## src/rtl/load_store_unit.sv

```systemverilog
// load_store_unit: rv32i memory stage driving a word-addressed req/ack data port.
// Holds the datapath with stall while an access is in flight and flags bad or timed-out accesses.
module load_store_unit #(
  parameter int TIMEOUT = 16
) (
  input  logic        clk,
  input  logic        reset,
  input  logic        memRead,
  input  logic        memWrite,
  input  logic [2:0]  f3,
  input  logic [31:0] addr,
  input  logic [31:0] wd,
  output logic [31:0] rd,
  output logic        stall,
  output logic        fault,
  output logic        memReq,
  output logic        memWe,
  output logic [31:0] memAddr,
  output logic [31:0] memWdata,
  output logic [3:0]  memBe,
  input  logic [31:0] memRdata,
  input  logic        memAck
);
  localparam int CW = (TIMEOUT > 1) ? $clog2(TIMEOUT) : 1;
  typedef enum logic [1:0] {IDLE, WAIT, DONE} state_t;
  state_t      state_q, state_d;
  logic [CW-1:0] cnt_q, cnt_d;
  logic        mem_req_q, mem_req_d, mem_we_q, mem_we_d, fault_q, fault_d;
  logic [31:0] mem_addr_q, mem_addr_d, mem_wdata_q, mem_wdata_d, rd_q, rd_d;
  logic [3:0]  mem_be_q, mem_be_d;
  logic [1:0]  off_q, off_d;
  logic [2:0]  f3_q, f3_d;
  logic        req, legal, misaligned, bad, good;
  logic [7:0]  lane_b;
  logic [15:0] lane_h;
  logic [31:0] load_val, store_data;
  logic [3:0]  store_be;
  assign req        = memRead | memWrite;
  assign legal      = memRead ? (f3 != 3'b011 && f3[2:1] != 2'b11) : (!f3[2] && f3[1:0] != 2'b11);
  assign misaligned = (f3[1:0] == 2'b01 && addr[0]) || (f3[1:0] == 2'b10 && addr[1:0] != 2'b00);
  assign bad        = (memRead & memWrite) | ~legal | misaligned;
  assign good       = req & ~bad;
  assign stall      = reset & (state_q == WAIT || (state_q == IDLE && good));
  // Load lane uses the offset and size latched at request time, not the live inputs.
  assign lane_b   = off_q[1] ? (off_q[0] ? memRdata[31:24] : memRdata[23:16])
                             : (off_q[0] ? memRdata[15:8]  : memRdata[7:0]);
  assign lane_h   = off_q[1] ? memRdata[31:16] : memRdata[15:0];
  assign load_val = f3_q[1:0] == 2'b00 ? {{24{~f3_q[2] & lane_b[7]}}, lane_b}
                  : f3_q[1:0] == 2'b01 ? {{16{~f3_q[2] & lane_h[15]}}, lane_h}
                  : memRdata;
  assign store_data = f3[1:0] == 2'b00 ? {4{wd[7:0]}} : f3[1:0] == 2'b01 ? {2{wd[15:0]}} : wd;
  assign store_be   = !memWrite ? 4'b0000
                    : f3[1:0] == 2'b00 ? 4'b0001 << addr[1:0]
                    : f3[1:0] == 2'b01 ? (addr[1] ? 4'b1100 : 4'b0011)
                    : 4'b1111;
  always_comb begin
    state_d     = state_q;
    cnt_d       = cnt_q;
    mem_req_d   = mem_req_q;
    mem_we_d    = mem_we_q;
    mem_addr_d  = mem_addr_q;
    mem_wdata_d = mem_wdata_q;
    mem_be_d    = mem_be_q;
    off_d       = off_q;
    f3_d        = f3_q;
    rd_d        = rd_q;
    fault_d     = 1'b0;
    case (state_q)
      IDLE: begin
        if (req && bad) begin
          fault_d = 1'b1;
          rd_d    = '0;
        end else if (good) begin
          state_d     = WAIT;
          mem_req_d   = 1'b1;
          mem_we_d    = memWrite;
          mem_addr_d  = {addr[31:2], 2'b00};
          mem_wdata_d = store_data;
          mem_be_d    = store_be;
          off_d       = addr[1:0];
          f3_d        = f3;
          cnt_d       = '0;
        end
      end
      WAIT: begin
        if (memAck) begin
          mem_req_d = 1'b0;
          state_d   = DONE;
          rd_d      = mem_we_q ? rd_q : load_val;
        end else if (cnt_q == CW'(TIMEOUT - 1)) begin
          mem_req_d = 1'b0;
          fault_d   = 1'b1;
          rd_d      = '0;
          state_d   = IDLE;
        end else begin
          cnt_d = cnt_q + CW'(1);
        end
      end
      DONE:    state_d = IDLE;
      default: state_d = IDLE;
    endcase
  end
  always_ff @(posedge clk or negedge reset) begin
    if (!reset) begin
      state_q     <= IDLE;
      cnt_q       <= '0;
      mem_req_q   <= 1'b0;
      mem_we_q    <= 1'b0;
      mem_addr_q  <= '0;
      mem_wdata_q <= '0;
      mem_be_q    <= '0;
      off_q       <= '0;
      f3_q        <= '0;
      rd_q        <= '0;
      fault_q     <= 1'b0;
    end else begin
      state_q     <= state_d;
      cnt_q       <= cnt_d;
      mem_req_q   <= mem_req_d;
      mem_we_q    <= mem_we_d;
      mem_addr_q  <= mem_addr_d;
      mem_wdata_q <= mem_wdata_d;
      mem_be_q    <= mem_be_d;
      off_q       <= off_d;
      f3_q        <= f3_d;
      rd_q        <= rd_d;
      fault_q     <= fault_d;
    end
  end
  assign rd       = rd_q;
  assign fault    = fault_q;
  assign memReq   = mem_req_q;
  assign memWe    = mem_we_q;
  assign memAddr  = mem_addr_q;
  assign memWdata = mem_wdata_q;
  assign memBe    = mem_be_q;
endmodule

```

## config.mk

```make
export PLATFORM = asap7
export DESIGN_NAME = load_store_unit
export DESIGN_NICKNAME = d
export VERILOG_FILES = /design/src/rtl/load_store_unit.sv
export SDC_FILE = /design/constraint.sdc
export NUM_CORES = 1
export LEC_CHECK = 0
export BUFFER_PORTS_ARGS = -buffer_cell BUFx4_ASAP7_75t_R
export CAP_MARGIN = 20
export CORE_AREA = 0.5 0.5 15.4 14.1
export CORNER = BC
export DETAILED_ROUTE_END_ITERATION = 10
export DIE_AREA = 0 0 15.9 14.6
export GPL_ROUTABILITY_DRIVEN = 1
export GPL_TIMING_DRIVEN = 0
export PLACE_DENSITY_LB_ADDON = 0.3
export SYNTH_ARGS = -nofsm -noshare
export SYNTH_HDL_FRONTEND = slang
export SYNTH_SLANG_ARGS = --single-unit
```

## constraint.sdc

```tcl
# times in ps, capacitances in fF
create_clock -name clk -period 187 [get_ports clk]
set_input_delay 18.7 -clock clk [delete_from_list [all_inputs] [get_ports clk]]
set_output_delay 18.7 -clock clk [all_outputs]
set_load 5 [all_outputs]
```

**Word level (Yosys, flattened, before mapping)**

Cells that the tools add are included.

- Muxes and demuxes: 37
- Add/sub/neg operators: 1
- Equality and inequality tests: 15
- Reduce and logical (&&, ||, !) cells: 19
- Shifts and indexed selects: 1
- Bitwise operators: 12

Operators with widths:

| kind | number |
|---|---|
| $mux 32 | 8 |
| $pmux 32 s2 | 1 |
| $mux 4 | 8 |
| $mux 8 | 3 |
| $mux 16 | 1 |
| $ne 2x2->1 const B | 6 |
| $mux 1 | 8 |
| $mux 2 | 4 |
| $pmux 4 s2 | 1 |
| $reduce_and 4->1 | 2 |
| $eq 2x1->1 const B | 3 |
| $logic_and 1x1->1 | 6 |
| $logic_not 2->1 | 3 |
| $ne 3x2->1 const B | 2 |
| $reduce_and 3->1 | 2 |
| $and 1x1->1 | 5 |
| $reduce_and 5->1 | 1 |
| $add 4x1->4 const B | 1 |
| $eq 4x4->1 const B | 1 |
| $not 1->1 | 4 |
| $pmux 1 s2 | 2 |
| $pmux 2 s2 | 1 |
| $reduce_bool 2->1 | 2 |
| $shl 1x2->4 const A | 1 |
| other kinds (6) | 9 |

- Register bits after elaboration: 112
- Logic and storage cells: 96

**Depth between registers and ports, before layout**

Gate-level depths: netlist of the first run.

- Depth in word-level cells: 11
- Mapped depth: 8

**Worst setup path before layout of the first run**

No wires, ideal clock.

- Kind: flip-flop to flip-flop
- From: register off_q[0]
- To: register rd_q[22] (netlist: rd[22])
- Slack: -7.7 ps
- Buffers on the path: 1
- Data arrival time: 179.0 ps
- Stages on the path, launching flop included: 7
- Required time: 171.2 ps
- Period minus slack after synthesis: 194.7 ps
- Cells stage by stage: DFFASRHQNx1 AND2x2 OA211x2 OR4x2 BUFx6f OA21x2 OAI22x1

- Word-level cells in the longest chain between the ends: 7
- Elaborated cells between the ends (all ways): 8
- Classes of those cells: 7 x mux; 1 x bitwise

RTL lines:

| item | line | source |
|---|---|---|
| from (decl) | 31 | `logic [1:0] off_q, off_d;` |
| from (signal assigned) | 112 | `off_q <= '0;` |
| from (signal assigned) | 124 | `off_q <= off_d;` |
| $mux 8, on equally long branches | 46, 45 |  |
| $mux 8 * | 45 | `assign lane_b = off_q[1] ? (off_q[0] ? memRdata[31:24] : memRdata[23:16])` |
| $and 1x1->1 * | 48 | `assign load_val = f3_q[1:0] == 2'b00 ? {{24{~f3_q[2] & lane_b[7]}}, lane_b}` |
| $mux 32 * | 48 |  |
| $mux 32 * | 89 | `rd_d = mem_we_q ? rd_q : load_val;` |
| $mux 32 * | 86 | `if (memAck) begin` |
| $pmux 32 s2 * | 68 | `case (state_q)` |
| to (signal assigned) | 126 | `rd_q <= rd_d;` |
| to (decl) | 29 | `logic [31:0] mem_addr_q, mem_addr_d, mem_wdata_q, mem_wdata_d, rd_q, rd_d;` |

Every way passes the cells marked *; elsewhere a longest branch is shown, timed or not. The select of a mux whose other input is x is not followed.
A chain may end at the register's enable or synchronous reset.

**Worst setup path in the final report of the first run**

- From: register state_q[1]
- To: output port stall

- Word-level cells in the longest chain between the ends: 4
- Elaborated cells between the ends (all ways): 5
- Classes of those cells: 1 x eq/ne; 1 x bitwise; 3 x reduce/logical

RTL lines:

| item | line | source |
|---|---|---|
| from (decl) | 26 | `state_t state_q, state_d;` |
| from (signal assigned) | 117 | `state_q <= state_d;` |
| $logic_not 2->1 | 43 | `assign stall = reset & (state_q == WAIT \|\| (state_q == IDLE && good));` |
| $logic_and 1x1->1 | 43 |  |
| $logic_or 1x1->1 * | 43 |  |
| $and 1x1->1 * | 43 |  |
| to (decl) | 14 | `output logic stall,` |

Every way passes the cells marked *; elsewhere a longest branch is shown, timed or not.

==> results of run 1 <==
-- state kept, by name, summed over array words and instances, names as in the netlist --
| register | count |
|---|---|
| cnt_q | 4 |
| f3_q | 3 |
| fault | 1 |
| memAddr | 30 |
| memBe | 4 |
| memReq | 1 |
| memWdata | 32 |
| memWe | 1 |
| off_q | 2 |
| rd | 32 |
| state_q | 2 |
-- kinds of logic after synthesis --
group / count (synthesis) / share of synthesized area, %
AO/OA/AOI/OAI: 265 / 28.37
flip-flops: 112 / 44.35
AND/OR/NAND/NOR: 163 / 15.60
buffers and inverters: 198 / 11.59
other: 2 / 0.09138
-- layout by cell type, fill, tap and decap left out, types with 12 or more instances in the layout --
cell type    Yosys  final
DFFASRHQNx1    112    112
BUFx3            6     23
AND4x1          17     16
AOI21x1         23     23
BUFx6f           9     27
OAI21x1         12     12
NOR2x1          12     12
TIEHIx1          1    112
AO21x1         104    103
INVx1          143    139
NAND2x1         40     34
OAI22x1         16     16
BUFx2           38    113
AND2x2          14     13
OA211x2         12     12
OA21x2          83     83
AND3x1          51     49
BUFx4            0    211
OR3x1           18     17
-- final timing paths --
check	from	end	slack (ps)	cells past startpoint
min in group clk	addr[7]	memAddr[7]	3	4
hold reg to reg	rd[27]	rd[27]	39	1
setup reg to reg	off_q[1]	rd[14]	-19	9
hold / removal	reset	cnt_q[2]	-4	2
max in group asynchronous	reset	memAddr[24]	92	2
setup / recovery	state_q[1]	stall	-37	7
-- synthesized netlist by cell type, types with 14 or more instances --
master,n,area share [%]
OAI22x1,16,2.4
AND3x1,51,4.7
BUFx2,38,2.9
OA21x2,83,8.8
AO21x1,104,9.5
AND2x2,14,1.3
DFFASRHQNx1,112,44
OR3x1,18,1.6
INVx1,143,6.5
AOI21x1,23,2.8
NAND2x1,40,3.7
AND4x1,17,1.8
-- cell type report --
class	instances	area, um2	area share [%]
Sequential cell	112	42.46	30.73
Buffer	53	6.094	4.411
Clock inverter	4	0.3499	0.2533
Multi-Input combinational cell	428	42.68	30.89
Timing Repair Buffer	322	31.13	22.53
Inverter	143	6.313	4.569
Tie cell	114	4.986	3.609
Tap cell	100	2.916	2.111
Clock buffer	12	1.239	0.8970
-- metrics by stage --
stage,std cells,worst slack [ps],utilization (%)
after floorplan,852,-7.297,-
after global placement,1155,-30.71,62.01
after detailed placement,1155,-28.46,62.01
after CTS,1277,-36.66,67.84
after global routing,1288,-42.25,68.92
final,1288,-36.62,68.92
-- power breakdown --
group          switching, mW  total (mW)  internal [mW]  leakage [nW]
sequential             0.108        1.24           1.13          12.6
combinational           1.31        2.59           1.28          61.8
clock                  0.308       0.477          0.169          1.19
total                   1.72        4.30           2.58          75.6
-- worst max-delay path: stages (launching register included) --
cell         delay (ps)
DFFASRHQNx1          49
INVx2                 9
NOR2x1                8
AND4x2               29
BUFx6f               15
BUFx12f              12
OA21x2               15
BUFx6f               15
-- timing repair --
item | in CTS | in global routing
pin swaps | 10 | 33
endpoints found under the setup margin | 104 | 94
hold buffers | 83 | 1
gates cloned | 4 | 1
setup buffers | 19 | 11
hold endpoints to repair | 84 | 13
resized for setup | 47 | 30
-- metal layers --
metal | wire length, um | up-vias | track usage [%]
M1 | - | 3215 | -
M2 | 860 | 4501 | 31.35
M3 | 1243 | 694 | 26.83
M4 | 332 | 144 | 3.917
M5 | 96 | 0 | 3.310
M6 | 0 | 0 | 0
M7 | 0 | - | 0
==> results.md, run 1 <==
* Status: complete, but fails checks
* Violated checks: hold timing, slew limit, setup timing
* Startpoint types: flip-flop
* Final Cell Area at 138.2 um2
* Fraction of layout cells with a size suffix above 1 at 44.78%
* DR pass1 iterations at 4
* CTS Sinks at 112
* Seq/Total Area, Yosys at 44.35%
* Diode count at 0
* Clk_skew at 3.436 ps
* Post-DP HPWL at 1.781 mm
* Clock root buffer: BUFx4
* Unrepaired setup endpoints after global routing: yes
* Total CTS buffers at 9
* Setup crit end kind: primary output
* Vias per std cell at 6.641
* FP Rows at 50
* Primary FF master, synth: DFFASRHQNx1
* Final TNS setup at -715.7 ps
* Net count, final at 1287
* Post-Syn Instances at 740
* Die Ht at 14.60 um
* Top Ports at 208
* Routed Wire Length at 2.532 mm
* # setup viols final at 63
* TritonCTS clock tree: done
* Power, Total at 4.300 mW
* CTS H-tree depth at 3
* DR iter-0 viols at 138
* Fin. Hold Viols at 13
* Syn avg cell area at 0.1294 um2
* Starting density of the core at 47.75%
* # fillers at 1043
* Min cycle time layout at 223.6 ps
* DRC at 0
* GRT overflow at 0
* CP Data Arrival Time at 205 ps
* Largest net degree at the start of global routing at 114
* Data required, critical path at 168 ps
* Crit share post-route at 119.6%
* Placed cell area at 124.3 um2
* Maxcap violations at 0
* Slew HR at -5.308%
* P&R area growth vs syn at 44.32%
* Actual slew at the worst max-slew pin at 337.0 ps
* Synth Cell Area at 95.73 um2
* Synth cell types at 33
* Seq cells post-synth at 112
* Vias in the first global route at 7950
* Placer Congestion at 0.5690
* Maximum clock rate at 4472 MHz
* DRT antenna net count at 0
* Die area at 232.1 um2
* Ys Warns at 1
* WL/cell at 1.966 um
* Peak VDD IR at 9.655 mV
* Pwr Density at 31120 mW/mm2
* Setup CP Type: flip-flop to primary output
* Final setup margin at -36.62 ps
* HP Class: primary input to asynchronous set/reset pin
* CORE AREA at 200.5 um2
* Share of flip-flops with an asynchronous set or reset at 100.0%
* Vias at 8554
* Gr usage total at 13.35%
* Worst-path clk slew at 23 ps
* Buffers on Ports at 203
* Worst hold slack at -3.713 ps
* Max-slew violation count at 45
* Static Leakage at 75.60 nW
* Clock latency at the later pin of the worst-skew pair at 51 ps
* First-pass GRT wire length at 3.905 mm
* Worst-path maximum fanout at 2
* Die width at 15.90 um
* Clk buf depth at 2
Note: power is estimated with default switching activity, not from simulation.
==> run 2: changes to the inputs <==
--- a/config.mk
+++ b/config.mk
@@ -14,6 +14,7 @@
 export GPL_ROUTABILITY_DRIVEN = 1
 export GPL_TIMING_DRIVEN = 0
 export PLACE_DENSITY_LB_ADDON = 0.3
+export REMOVE_ABC_BUFFERS = 1
 export SYNTH_ARGS = -nofsm -noshare
 export SYNTH_HDL_FRONTEND = slang
 export SYNTH_SLANG_ARGS = --single-unit
==> results.md, run 2 (synthesis gave the netlist of run 1 again) <==
* Net count, final at 1302 (was 1287)
* Wire length on M2 at 902 um (was 860 um)
* Maxcap violations at 0 (unchanged)
* DRC at 0 (unchanged)
* Final setup margin at -27.26 ps (was -36.62 ps)
* Die width at 15.90 um (unchanged)
* Data required, critical path at 225 ps (was 168 ps)
* Vias in the first global route at 7862 (was 7950)
* Top Ports at 208 (unchanged)
* CTS Sinks at 112 (unchanged)
* Violated checks: setup timing (was hold timing, slew limit, setup timing)
* Total CTS buffers at 9 (unchanged)
* Worst-path maximum fanout at 6 (was 2)
* Sequential Area at 42.46 um2 (unchanged)
* M4 wire length at 340 um (was 332 um)
* GRT overflow at 0 (unchanged)
* Die Ht at 14.60 um (unchanged)
* Pwr Density at 30670 mW/mm2 (was 31120 mW/mm2)
* Multi-input logic area at 43.03 um2 (was 42.68 um2)
* HP Class: primary input to flip-flop (was primary input to asynchronous set/reset pin)
* Status: complete, but fails checks (unchanged)
* Diode count at 0 (unchanged)
* Fin. Hold Viols at 0 (was 13)
* Die area at 232.1 um2 (unchanged)
* First-pass GRT wire length at 3.851 mm (was 3.905 mm)
* Commonest non-fill, non-tap cell in the layout: BUFx4 (unchanged)
* Setup CP Type: flip-flop to flip-flop (was flip-flop to primary output)
* Placer Congestion at 0.5647 (was 0.5690)
* Post-layout util at 70.54% (was 68.92%)
* WL/cell at 2.059 um (was 1.966 um)
* P&R area growth vs syn at 47.72% (was 44.32%)
* Wire length on M3 at 1.314 mm (was 1.243 mm)
* Fraction of layout cells with a size suffix above 1 at 44.97% (was 44.78%)
* Post-DP HPWL at 1.522 mm (was 1.781 mm)
* DR pass1 iterations at 4 (unchanged)
* CORE AREA at 200.5 um2 (unchanged)
* Routed Wire Length at 2.683 mm (was 2.532 mm)
* Commonest cells after routing, fill and taps aside: BUFx4 (215), INVx1 (140), DFFASRHQNx1 (112), TIEHIx1 (112), BUFx2 (109) (was BUFx4 (211), INVx1 (139), BUFx2 (113))
* Placed cell area at 121.1 um2 (was 124.3 um2)
* Vias per std cell at 6.810 (was 6.641)
* Unrepaired setup endpoints after global routing: yes (unchanged)
* Vias at 8874 (was 8554)
* CTS H-tree depth at 3 (unchanged)
* Largest net degree at the start of global routing at 114 (unchanged)
* Clk_skew at 4.828 ps (was 3.436 ps)
* Crit share post-route at 114.6% (was 119.6%)
* CP Data Arrival Time at 253 ps (was 205 ps)
* Clk buf depth at 2 (unchanged)
* Static Leakage at 79.90 nW (was 75.60 nW)
* # setup viols final at 79 (was 63)
* Startpoint types: flip-flop (unchanged)
* Worst-path clk slew at 27 ps (was 23 ps)
* Final TNS setup at -805.5 ps (was -715.7 ps)
* DR iter-0 viols at 208 (was 138)
* FP Rows at 50 (unchanged)
* Starting density of the core at 47.75% (unchanged)
* Slew HR at 54.28% (was -5.308%)
* Buffers on Ports at 205 (was 203)
* Clock latency at the later pin of the worst-skew pair at 51 ps (about the same)
* Setup crit end kind: flip-flop (was primary output)
* Maximum clock rate at 4667 MHz (was 4472 MHz)
* Max-slew violation count at 0 (was 45)
* Gr usage total at 13.12% (was 13.35%)
* DRT antenna net count at 0 (unchanged)
* TritonCTS clock tree: done (unchanged)
* Actual slew at the worst max-slew pin at 146.3 ps (was 337.0 ps)
* Min cycle time layout at 214.3 ps (was 223.6 ps)
* Final Cell Area at 141.4 um2 (was 138.2 um2)
* Peak VDD IR at 8.078 mV (was 9.655 mV)
* # fillers at 992 (was 1043)
* Clock root buffer: BUFx4 (unchanged)
run 2: cell count changes in the layout (fill, tap and decap cells not counted), moves of 3 or more:
| cell | change |
|---|---|
| BUFx16f | +4 |
| BUFx2 | -4 |
| BUFx3 | +8 |
| BUFx4 | +4 |
| BUFx6f | -4 |
| NAND2x1 | +3 |
run 2: worst max-delay path, stage by stage (launching register included):
cell and delay, ps:
DFFASRHQNx1 48, BUFx12 21, BUFx6f 13, NOR2x2 7, AO221x1 23, AO21x2 22
BUFx6f 16, NOR2x2 12, BUFx6f 18, AO21x2 15
run 2: cell type report:
class	instances	share of cell area [%]
multi-input combinational	432	30.43
sequential	112	30.02
timing repair buffer	386	27.87
inverter	143	4.454
tie	114	3.526
tap	100	2.062
clock buffer	11	0.9382
clock inverter	5	0.7011
run 2: final timing paths:
check | cells past startpoint | slack (ps) | from | to
worst min register to register | 1 | 37 | rd[26] | rd[26]
min in group asynchronous | 4 | 3 | reset | rd[29]
worst max-delay path | 9 | -27 | state_q[0] | rd[4]
worst max register to register | 9 | -27 | state_q[0] | rd[4]
max in group asynchronous | 5 | 109 | reset | memAddr[29]
worst min-delay path | 4 | 3 | addr[3] | memAddr[3]
run 2: stage by stage:
| step | instances | total power [mW] | setup WS [ps] | hold WS, ps |
|---|---|---|---|---|
| 6_report | 1303 | 4.337 | -27.26 | 2.526 |
| 5_1_grt | 1303 | 4.457 | -32.35 | -0.6684 |
| 4_1_cts | 1251 | 4.205 | -16.89 | 0.4546 |
| 3_5_place_dp | 1107 | 3.485 | -139.3 | 38.63 |
| 3_3_place_gp | 1102 | 3.458 | -357.6 | 38.31 |
| 2_1_floorplan | 797 | 2.781 | -250.4 | 1.797 |
run 2: routing by layer:
metal,part of all wire [%],track usage [%]
M2,34,30.92
M3,49,25.63
M4,13,3.779
M5,4.7,4.181
M6,0,0
M7,0,0
run 2: timing repair:
| item | CTS | global route |
|---|---|---|
| pin swaps | 17 | 44 |
| resized for setup | 22 | 32 |
| setup buffers | 36 | 17 |
| hold buffers | 85 | 23 |
| setup endpoints to repair | 112 | 103 |
| endpoints found under the hold margin | 85 | 81 |
| gates cloned | 8 | 11 |
run 2: power breakdown:
group          internal (mW)  switching [mW]  leakage [nW]
clock network          0.203           0.336          1.53
registers               1.13           0.116          12.6
logic                   1.25            1.30          65.8
total                   2.58            1.76          79.9
==> run 3: changes to the inputs <==
--- a/config.mk
+++ b/config.mk
@@ -7,12 +7,13 @@
 export LEC_CHECK = 0
 export BUFFER_PORTS_ARGS = -buffer_cell BUFx4_ASAP7_75t_R
 export CAP_MARGIN = 20
-export CORE_AREA = 0.5 0.5 15.4 14.1
+export CORE_AREA = 0.5 0.5 14.7 13.5
 export CORNER = BC
 export DETAILED_ROUTE_END_ITERATION = 10
-export DIE_AREA = 0 0 15.9 14.6
+export DIE_AREA = 0 0 15.2 14
 export GPL_ROUTABILITY_DRIVEN = 1
 export GPL_TIMING_DRIVEN = 0
+export HOLD_SLACK_MARGIN = 2.0
 export PLACE_DENSITY_LB_ADDON = 0.3
 export REMOVE_ABC_BUFFERS = 1
 export SYNTH_ARGS = -nofsm -noshare
==> constraint.sdc (replaced) <==
# times in ps, capacitances in fF
create_clock -name clk -period 220 [get_ports clk]
set_input_delay 22 -clock clk [delete_from_list [all_inputs] [get_ports clk]]
set_output_delay 22 -clock clk [all_outputs]
set_load 5 [all_outputs]
==> results.md, run 3 (synthesis gave the netlist of run 1 again) <==
* Status: complete, but fails checks (unchanged)
* Violated checks: hold timing, slew limit, setup timing (was setup timing)
* P&R area growth vs syn at 39.00% (was 47.72%)
* Power, Total at 3.503 mW (was 4.337 mW)
* # fillers at 966 (was 992)
* DRC at 0 (unchanged)
* Routed Wire Length at 2.343 mm (was 2.683 mm)
* Top Ports at 208 (unchanged)
* Buffers on Ports at 205 (unchanged)
* Sw Share at 41.53% (was 40.51%)
* Post-DP HPWL at 1.491 mm (was 1.522 mm)
* Maximum clock rate at 4211 MHz
* Sequential share of power at 30.1% (was 28.7%)
* Multi-input logic area at 42.57 um2 (was 43.03 um2)
* Unrepaired setup endpoints after global routing: no (was yes)
* CORE AREA at 183.4 um2 (was 200.5 um2)
* Commonest cells after routing, fill and taps aside: BUFx4 (214), INVx1 (141), DFFASRHQNx1 (112), TIEHIx1 (112), AO21x1 (103) (was BUFx4 (215), INVx1 (140), DFFASRHQNx1 (112), TIEHIx1 (112), BUFx2 (109))
* GRT overflow at 0 (unchanged)
* Largest net degree at the start of global routing at 114 (unchanged)
* Clk buf depth at 2 (unchanged)
* TritonCTS clock tree: done (unchanged)
* Sequential Area at 42.46 um2 (unchanged)
* HP Class: primary input to asynchronous set/reset pin (was primary input to flip-flop)
* WL/cell at 1.900 um (was 2.059 um)
* Starting density of the core at 52.21% (was 47.75%)
* Peak VDD IR at 7.045 mV (was 8.078 mV)
* DR iter-0 viols at 167 (was 208)
* Max-slew violation count at 41 (was 0)
* Commonest non-fill, non-tap cell in the layout: BUFx4 (unchanged)
* CP Data Arrival Time at 215 ps (was 253 ps)
* FP Rows at 48 (was 50)
* Setup CP Type: primary input to primary output (was flip-flop to flip-flop)
* Placer Congestion at 0.5671 (was 0.5647)
* Vias per std cell at 6.831 (was 6.810)
* Vias at 8423 (was 8874)
* DR pass1 iterations at 4 (unchanged)
* Clock latency at the later pin of the worst-skew pair at 51 ps (about the same)
* Post-layout util at 72.57% (was 70.54%)
* Cells after DPL at 1104 (was 1107)
* Data required, critical path at 198 ps (was 225 ps)
* Clk pwr share at 12.2% (was 12.4%)
* Clk_skew at 3.966 ps (was 4.828 ps)
* Vias in the first global route at 7686 (was 7862)
* Pwr Density at 26330 mW/mm2 (was 30670 mW/mm2)
* Placed cell area at 121.2 um2 (was 121.1 um2)
* Worst-path maximum fanout at 108 (was 6)
* Crit share post-route at 107.9%
* Worst-path clk slew at 27 ps (about the same)
* Worst hold slack at -6.754 ps (was 2.526 ps)
* Final setup margin at -17.48 ps (was -27.26 ps)
* Total CTS buffers at 9 (unchanged)
* Final Cell Area at 133.1 um2 (was 141.4 um2)
* Gr usage total at 13.42% (was 13.12%)
* Die area at 212.8 um2 (was 232.1 um2)
* Internal power at 2.048 mW (was 2.580 mW)
* Static Leakage at 69.76 nW (was 79.90 nW)
* Die width at 15.20 um (was 15.90 um)
* Comb pwr share at 57.7% (was 58.9%)
* Startpoint types: primary input (was flip-flop)
* Fraction of layout cells with a size suffix above 1 at 41.34% (was 44.97%)
* Net count, final at 1236 (was 1302)
* CTS H-tree depth at 3 (unchanged)
* Diode count at 0 (unchanged)
* DRT antenna net count at 0 (unchanged)
* # setup viols final at 1 (was 79)
* Final TNS setup at -17.48 ps (was -805.5 ps)
* Clock root buffer: BUFx4 (unchanged)
* Actual slew at the worst max-slew pin at 331.5 ps (was 146.3 ps)
* Dpl ws at -85.52 ps (was -139.3 ps)
* Die Ht at 14 um (was 14.60 um)
* CTS Sinks at 112 (unchanged)
* Maxcap violations at 0 (unchanged)
* Setup crit end kind: primary output (was flip-flop)
* Final cell count without fillers at 1233 (was 1303)
* First-pass GRT wire length at 3.679 mm (was 3.851 mm)
* Net Sw Power at 1.455 mW (was 1.757 mW)
* Min cycle time layout at 237.5 ps
* Fin. Hold Viols at 2 (was 0)
* Slew HR at -3.585% (was 54.28%)
run 3: cell count changes in the layout (fill, tap and decap cells not counted), sizes merged:
cell,delta
BUF,-67
AND4,-1
CKINVDC,+2
run 3: area by class of cell:
type / count / share of cell area, %
multi-input cells: 431 / 31.99
flip-flops and latches: 112 / 31.91
repair buffers: 321 / 23.64
inverters: 143 / 4.722
tie cells: 114 / 3.747
well taps: 96 / 2.104
clock inverters: 7 / 1.194
clock buffers: 9 / 0.6903
run 3: repair_timing:
item / in CTS / in global routing
gates cloned: 4 / 0
hold buffers: 84 / 1
endpoints found under the setup margin: 83 / 64
setup buffers: 17 / 7
pin swaps: 4 / 1
hold endpoints to repair: 85 / 6
resized for setup: 7 / 4
run 3: path summary, 6_finish.rpt:
| check | from | to | slack [ps] | cells after the start |
|---|---|---|---|---|
| worst max-delay path | reset | stall | -17 | 3 |
| worst min-delay path | reset | memAddr[10] | -7 | 1 |
| worst max register to register | state_q[0] | memAddr[26] | 1 | 5 |
| worst min register to register | rd[21] | rd[21] | 39 | 1 |
| max in group asynchronous | reset | cnt_q[1] | 142 | 1 |
| min in group clk | addr[23] | memAddr[23] | 6 | 4 |
run 3: worst max-delay path, stage by stage:
cell,delay [ps]
BUFx4,30
OA21x2,49
BUFx6f,16
run 3: power by group through the flow:
stage | Combinational (mW) | Clock [mW] | Sequential [mW]
floorplan | 1.24 | 0 | 1.13
finish | 2.02 | 0.428 | 1.05
CTS | 1.99 | 0.432 | 1.06
global placement | 1.79 | 0 | 1.15
detailed placement | 1.83 | 0 | 1.13
global route | 2.09 | 0.452 | 1.06
run 3: routing by layer:
metal / wire [um] / GRT usage [%] / share of wire [%] / vias to the layer above
M1: - / - / - / 3118
M2: 775 / 31.87 / 33 / 4475
M3: 1162 / 26.95 / 50 / 681
M4: 299 / 3.142 / 13 / 149
M5: 105 / 4.054 / 4.5 / 0
M6: 0 / 0 / 0 / 0
M7: 0 / 0 / 0 / -
